`src/rtl/mem_pkg.sv`:
```
// Shared constants for the CPU memory responder.
// FSM encoding, default widths and RW polarity.
package mem_pkg;

  localparam int DEF_ADDR_W = 8;
  localparam int DEF_DATA_W = 16;

  localparam logic [1:0] ST_IDLE = 2'd0;
  localparam logic [1:0] ST_WAIT = 2'd1;
  localparam logic [1:0] ST_DONE = 2'd2;

  localparam logic RW_READ  = 1'b1;
  localparam logic RW_WRITE = 1'b0;

endpackage

```
`src/rtl/mem_array.sv`:
```
// Single-port word RAM for the memory responder.
// Clocked write, read port follows the address.
module mem_array #(
  parameter int ADDR_W = 8,
  parameter int DATA_W = 16
) (
  input  logic              clk,
  input  logic              we,
  input  logic [ADDR_W-1:0] addr,
  input  logic [DATA_W-1:0] wdata,
  output logic [DATA_W-1:0] rdata
);

  logic [DATA_W-1:0] mem [0:(1<<ADDR_W)-1];

  // commit a write on the clock edge
  always_ff @(posedge clk) begin
    if (we) mem[addr] <= wdata;
  end

  assign rdata = mem[addr];

endmodule

```
`src/rtl/mem_responder.sv`:
```
// Memory side of the CPU handshake: MAR, MDR, RAM, wait states.
// Optional MAR range check enabled by MEM_ADDR_CHECK_EN.
module mem_responder
  import mem_pkg::*;
#(
  parameter int ADDR_W      = DEF_ADDR_W,
  parameter int DATA_W      = DEF_DATA_W,
  parameter int WAIT_CYCLES = 2
) (
  input  logic              clk,
  input  logic              reset,
  input  logic [DATA_W-1:0] bus_in,
  input  logic              MAR_EN,
  input  logic              BUS_MEM,
  input  logic              RW,
  input  logic              MEM_EN,
  input  logic              MDR_OUT,
  input  logic              MEM_BUS,
  output logic              MFC,
  output logic [DATA_W-1:0] bus_out,
  output logic              bus_oe,
  output logic              busy
`ifdef MEM_ADDR_CHECK_EN
  ,
  output logic              mem_err
`endif
);

  localparam logic [3:0] CNT_INIT = 4'(WAIT_CYCLES);

  logic [1:0]        state;
  logic [3:0]        cnt;
  logic [ADDR_W-1:0] mar;
  logic [DATA_W-1:0] mdr;
  logic [DATA_W-1:0] rdata;
  logic              rw_q;
  logic              mfc_q;
  logic              fin;
  logic              bad;
  logic              we;

  assign fin     = (state == ST_WAIT) && (cnt == 4'd0);
  assign we      = fin && (rw_q == RW_WRITE) && !bad && !reset;
  assign MFC     = mfc_q;
  assign busy    = (state != ST_IDLE);
  assign bus_out = mdr;
  assign bus_oe  = MDR_OUT & MEM_BUS;

  mem_array #(
    .ADDR_W (ADDR_W),
    .DATA_W (DATA_W)
  ) u_mem (
    .clk   (clk),
    .we    (we),
    .addr  (mar),
    .wdata (mdr),
    .rdata (rdata)
  );

  // request FSM with MAR/MDR loads and the wait-state counter
  always_ff @(posedge clk) begin
    if (reset) begin
      state <= ST_IDLE;
      cnt   <= '0;
      mar   <= '0;
      mdr   <= '0;
      rw_q  <= RW_READ;
      mfc_q <= 1'b0;
    end else begin
      case (state)
        ST_IDLE: begin
          if (MAR_EN) mar <= bus_in[ADDR_W-1:0];
          if (BUS_MEM) mdr <= bus_in;
          if (MEM_EN) begin
            rw_q  <= RW;
            cnt   <= CNT_INIT;
            state <= ST_WAIT;
          end
        end
        ST_WAIT: begin
          if (cnt == 4'd0) begin
            if (rw_q == RW_READ && !bad) mdr <= rdata;
            mfc_q <= 1'b1;
            state <= ST_DONE;
          end else begin
            cnt <= cnt - 4'd1;
          end
        end
        ST_DONE: begin
          if (!MEM_EN) begin
            mfc_q <= 1'b0;
            state <= ST_IDLE;
          end
        end
        default: state <= ST_IDLE;
      endcase
    end
  end

`ifdef MEM_ADDR_CHECK_EN
  // out-of-range MAR flag and its error report alongside MFC
  always_ff @(posedge clk) begin
    if (reset) begin
      bad     <= 1'b0;
      mem_err <= 1'b0;
    end else begin
      if (state == ST_IDLE && MAR_EN)
        bad <= |bus_in[DATA_W-1:ADDR_W];
      if (fin)
        mem_err <= bad;
      else if (state == ST_DONE && !MEM_EN)
        mem_err <= 1'b0;
    end
  end
`else
  logic unused_hi;
  assign bad       = 1'b0;
  assign unused_hi = ^bus_in[DATA_W-1:ADDR_W];
`endif

endmodule

```
`config.mk`:
```
export PLATFORM = ihp-sg13g2
export DESIGN_NAME = mem_responder
export DESIGN_NICKNAME = d
export VERILOG_FILES = /design/src/rtl/mem_pkg.sv /design/src/rtl/mem_array.sv /design/src/rtl/mem_responder.sv
export SDC_FILE = /design/constraint.sdc
export NUM_CORES = 2
export LEC_CHECK = 0
export BUFFER_PORTS_ARGS = -buffer_cell sg13g2_buf_4
export CORE_MARGIN = 20
export CORE_UTILIZATION = 46
export CTS_CLUSTER_SIZE = 4
export DETAILED_ROUTE_END_ITERATION = 8
export GPL_TIMING_DRIVEN = 0
export PLACE_DENSITY_LB_ADDON = 0.25
export SLEW_MARGIN = 20
export SYNTH_ARGS = -nofsm -noshare
export SYNTH_HDL_FRONTEND = slang
export SYNTH_SLANG_ARGS = --single-unit
```
`constraint.sdc`:
```
create_clock -name clk -period 1.8 [get_ports clk]
set_clock_uncertainty 0.15 [all_clocks]
set_input_delay 0.09 -clock clk [delete_from_list [all_inputs] [get_ports clk]]
set_output_delay 0.09 -clock clk [all_outputs]
set_load 0.1 [all_outputs]
```
# After elaboration in Yosys (flattened, before gate mapping)
# Memories as Yosys holds them, arrays and structs flattened. A register that Yosys moved wholly into a read port is not among the register bits.
# Index checks and enable logic that the tools add are counted.
[classes]
n_addsub = 1
eq_ne = 8
n_reduce_logical = 15
n_mux = 18
div = 0
n_mul = 0
n_lt_le_gt_ge = 0
bitwise_logic = 2
shift = 0
[op_table]
columns = ["op", "count"]
rows = [
  ["$mux 16", 3],
  ["$pmux 16 s2", 1],
  ["$mux 8", 2],
  ["$ne 2x2->1 const B", 5],
  ["$reduce_and 3->1", 3],
  ["$mux 4", 2],
  ["$pmux 4 s2", 1],
  ["$mux 2", 3],
  ["$pmux 2 s3", 1],
  ["$reduce_bool 2->1", 3],
  ["$logic_not 4->1", 1],
  ["$mux 1", 4],
  ["$reduce_and 2->1", 2],
  ["$reduce_and 4->1", 1],
  ["$sub 4x1->4 const B", 1],
  ["$logic_and 1x1->1", 3],
  ["$eq 2x1->1 const B", 1],
  ["$eq 2x2->1 const B", 1],
  ["$logic_not 2->1", 1],
  ["$ne 2x1->1 const B", 1],
  ["$pmux 1 s2", 1],
  ["$and 1x1->1", 1],
  ["$logic_not 1->1", 1],
  ["$not 1->1", 1],
]
[word_totals]
latch_bits = 0
input_bits = 24
ram_bits = 4096
reg_bits = 32
memories = 1
rom_bits = 0
[memory_table]
columns = ["name", "words", "word_bits", "rd", "rd_clocked_by_memory_dff", "wr", "line", "rtl"]
rows = [
  ["u_mem.mem", 256, 16, 1, 1, 1, "mem_array.sv:14", "logic [DATA_W-1:0] mem [0:(1<<ADDR_W)-1];"],
]

# Logic depth before layout (Yosys ltp)
[depth]
depth_word = 6
depth_mapped = 14
ltp_nobuf = 7

# Cells and area by module
# Synthesis repeated with hierarchy kept, for this count alone.
[unflattened]
hier_cells = 12032
hier_area_um2 = 356140.0
[by_module_without_submodules]
columns = ["mod", "seq_area_each_um2", "area_per_inst_um2", "cells_each", "instances"]
rows = [
  ["mem_array", 200658.1, 353115.4, 11859, 1],
  ["mem_responder", 1567.6, 3024.5, 173, 1],
]

# Worst setup path after synthesis
# Ideal clock, no wire load.
[synth_timing]
kind = "register -> register"
start = "register cnt[0]"
end = "memory u_mem.mem[208][10]"
arrival_time_ns = 1.581
synth_period_minus_slack_ns = 1.849
slack_ns = -0.049
required_ns = 1.532
stages_incl_launch_ff = 15
setup_time_ns = 0.118
cell_sequence = "dfrbpq_1 buf_16 nor3_2 and4_1 buf_8 nand2_2 nor2_2 buf_8 nand3_1 buf_4 buf_16 or2_2 buf_16 buf_16 mux2_1"
[synth_via]
elab_chain_cells = 6
[synth_lines]
columns = ["item", "line", "rtl"]
rows = [
  ["start: declaration", "mem_responder.sv:32", "logic [3:0] cnt;"],
  ["start signal: assignment", "mem_responder.sv:86", "cnt <= cnt - 4'd1;"],
  ["$logic_not 4->1", "mem_responder.sv:42", "assign fin = (state == ST_WAIT) && (cnt == 4'd0);"],
  ["$logic_and 1x1->1", "mem_responder.sv:42", ""],
  ["$logic_and 1x1->1 (2 in a row)", "mem_responder.sv:43", "assign we = fin && (rw_q == RW_WRITE) && !bad && !reset;"],
  ["$mux 1", "mem_array.sv:18", "if (we) mem[addr] <= wdata;"],
  ["$mux 1 (not written as such)", "mem_array.sv:18", ""],
  ["end: declaration", "mem_array.sv:14", ""],
]
# Every way passes these cells.

==> out/qor.yml <==
status:
  status: "finished, violations left"
  violations: "DRC, fanout limit, setup timing"
detailed_routing:
  firstDrtPassIters: 9
  routed_wl_um: 1690000
  topRoutingLayerUsed: "Metal5"
  vias_per_cell: 7.74
  wl_metal2_um: 577000
  metal3WireLength_um: 704000
  wl_metal4_um: 298000
  first_iter_violations: 26100
  antenna_left: 0
  wl_per_cell_um: 81.0
  num_vias: 162000
  detail_route.drc_violations: 1
synth:
  ys_dominant_reg_cell: "dfrbpq_1"
  syn-cell-area_sq_um: 355000
  ys_top_cells_by_area: "dfrbpq_1 57%, mux2_1 20%, mux4_1 11%"
  avgSynthCellArea_sq_um: 27.3
  synth_seq_area_share_pct: 57.1
  postSynthCellCount: 13000
  synth_cell_types: 38
  synth_largest_area_cell: "dfrbpq_1"
  synth_warnings: 1
  ys_ff_latch: 4136
  synth_top_area_share_pct: 57.1
clock_tree:
  cts_buffer_depth: 5
  tritoncts: "built"
  clk_pin_slew_ns: 0.02
  htreeDepth: 8
  clk-insertion-delay-late_ns: 0.61
  ctsHoldBuffers: 40
  cts.sinks: 4136
  cts_root_buf: "buf_16"
  numCtsBuffers: 1359
cells_and_area:
  fin_cells: 20900
  final_nets: 20700
  final_area_sq_um: 493000
  drive_gt1_share_pct: 17.7
  mostFrequentLayoutCells: "4136 x tiehi, 4127 x dfrbpq_1, 3827 x mux2_1"
  syn2layout_area_growth_pct: 38.9
  layout_commonest_cell: "tiehi"
  fin_util_pct: 64.3
  n_fill_cell: 32000
floorplan:
  die_y_um: 918
  start_util_pct: 46.3
  fp.coreArea_sq_um: 767000
  ioPinCount: 43
  num_rows: 231
  tap_cells: 0
  die_x_um: 918
  die_area_sq_um: 843000
setup_path:
  worstSetupPathType: "register to register"
  r2r-end: "bus_out[7]"
  end_kind: "register"
  critPathRequiredTime_ns: 2.09
  crit_fanout: 8
  worst_r2r_path_depth: 13
  cp-start-kind: "register"
  arrival_ns: 3.97
  r2r_slack_ns: -1.89
sta:
  slew_headroom_pct: 42.4
  setup_slack_ns: -1.89
  hold_viol_final: 0
  worst_slew_pin_slew_ns: 1.44
  finalSetupViolations: 4118
  final.min_clock_period_ns: 3.69
  fmax_mhz: 271
  rsz0062_at_grt: "yes"
  drv_slew: 0
  drv_fanout: 28
  post-route-period-util_pct: 205
global_routing:
  overflow: 0
  first_global_vias: 141000
  grt_max_degree: 17
  grt_pass1_wl_um: 2010000
  grt_antenna_before_repair: 142
  track_usage_pct: 24.5
place:
  pre_cts_slack_ns: -5.86
  dp.cells: 18500
  dpl-instance-area_sq_um: 397000
  port-buffer-count: 40
  place.gp.congestion: 0.682
  hpwl_um: 1320000
worst_hold_path:
  whs_path_depth: 8
  worstHoldEndpoint: "bus_out[15]"
  hold_path.class: "input pin to register"
  min_from: "BUS_MEM"
power_and_ir_drop:
  powerDensity_nw_per_um2: 619
  max-vdd-ir-drop_mv: 39.8
  p_leak_nw: 22400
run:
  drv_cap: 0
==> what timing repair did <==
item                                    4_1_cts  5_1_grt
endpoints found under the setup margin     4112     4119
resized for setup                          1384     1483
setup buffers                               157      676
pin swaps                                    98      194
endpoints found under the hold margin        40        4
==> where the power goes <==
part	switching (W)	total [W]	internal [W]
Sequential	0.000178	0.125	0.125
Combinational	0.0177	0.0258	0.00806
Clock	0.0424	0.154	0.112
Total	0.0603	0.305	0.245
==> state kept, by name (all words and copies together), names as in the netlist, named ones only <==
signal	count
cnt	4
u_mem.mem	4096
rw_q	1
state	2
bus_out	16
mar	8
MFC	1
==> worst max-delay path, stage by stage (launching register included) <==
cell and delay (ns):
dfrbpq_2 0.20, buf_16 0.10, buf_16 0.07, buf_16 0.06
buf_16 0.08, nand2b_1 0.07, buf_1 0.15, buf_2 0.52
nor2_1 0.48, nor4_1 0.23, a22oi_1 0.26, a221oi_1 0.41
nand3_1 0.45, o21ai_1 0.23
==> synthesized netlist by cell type (2+ instances only) <==
cell type,number
dfrbpq_1,4136
mux2_1,3831
mux4_1,1036
nand2_1,634
buf_1,602
o21ai_1,516
buf_4,349
buf_8,344
nor2_1,271
buf_2,260
a22oi_1,231
nand3_1,112
nand2b_1,101
a21oi_1,98
a221oi_1,62
nor3_1,60
nor2b_1,58
nand4_1,56
buf_16,45
and2_1,40
nor4_1,31
nor2_2,27
inv_1,24
nand2_2,20
or2_1,16
a21o_1,11
and3_1,7
and4_1,7
or4_1,6
or2_2,5
or3_1,4
nand3b_1,2
nor3_2,2
==> per-stage QoR <==
step / hold WS (ns) / total power (W) / TNS, ns
5_1_grt: -0.187 / 0.306 / -2427.08
2_1_floorplan: 0.0540 / 0.134 / -0.499
4_1_cts: -0.246 / 0.300 / -2899.90
3_3_place_gp: 0.120 / 0.144 / -2135.73
6_report: 0.00805 / 0.305 / -2495.77
3_5_place_dp: 0.126 / 0.147 / -3652.29
==> how the worst max path moves through the flow <==
| stage | cells past startpoint | slack [ns] | from | endpoint |
|---|---|---|---|---|
| after floorplan | 14 | -0.01 | cnt[0] | u_mem.mem[208][10] |
| final | 13 | -1.89 | register | bus_out[7] |
| after global placement | 11 | -2.58 | register | bus_out[7] |
| after CTS | 13 | -1.57 | register | bus_out[14] |
| after detailed placement | 17 | -5.86 | register | bus_out[14] |
| after global routing | 12 | -1.58 | register | bus_out[14] |
==> area by class of cell <==
type                    count  area (sq um)  share of cell area, %
inverters                  25           180                 0.0365
multi-input cells        7247        131000                   26.6
diodes                    162           882                  0.179
tie cells                4136         30000                   6.09
flip-flops and latches   4136        203000                   41.1
clock buffers            1392         63000                   12.8
repair buffers           2186         35400                   7.18
plain buffers            1576         29600                   6.01
==> per-layer routing <==
layer | GRT usage (%) | up-vias
Metal2 | 44.5 | 78300
Metal1 | - | 63600
Metal4 | 11.0 | 3813
Metal3 | 38.8 | 15900
Metal5 | 4.56 | -
==> kinds of logic (layout without fill, tap and decap cells) <==
group / after synthesis / in the layout / synth area share, %
other: 1 / 4298 / 0.00205
multiplexers: 4867 / 4867 / 30.7
buffers and inverters: 1625 / 5179 / 6.22
AO/OA/AOI/OAI: 919 / 919 / 2.57
AND/OR/NAND/NOR: 1461 / 1461 / 3.39
flip-flops: 4136 / 4136 / 57.1
No activity file was read; power rests on OpenSTA's default activity.
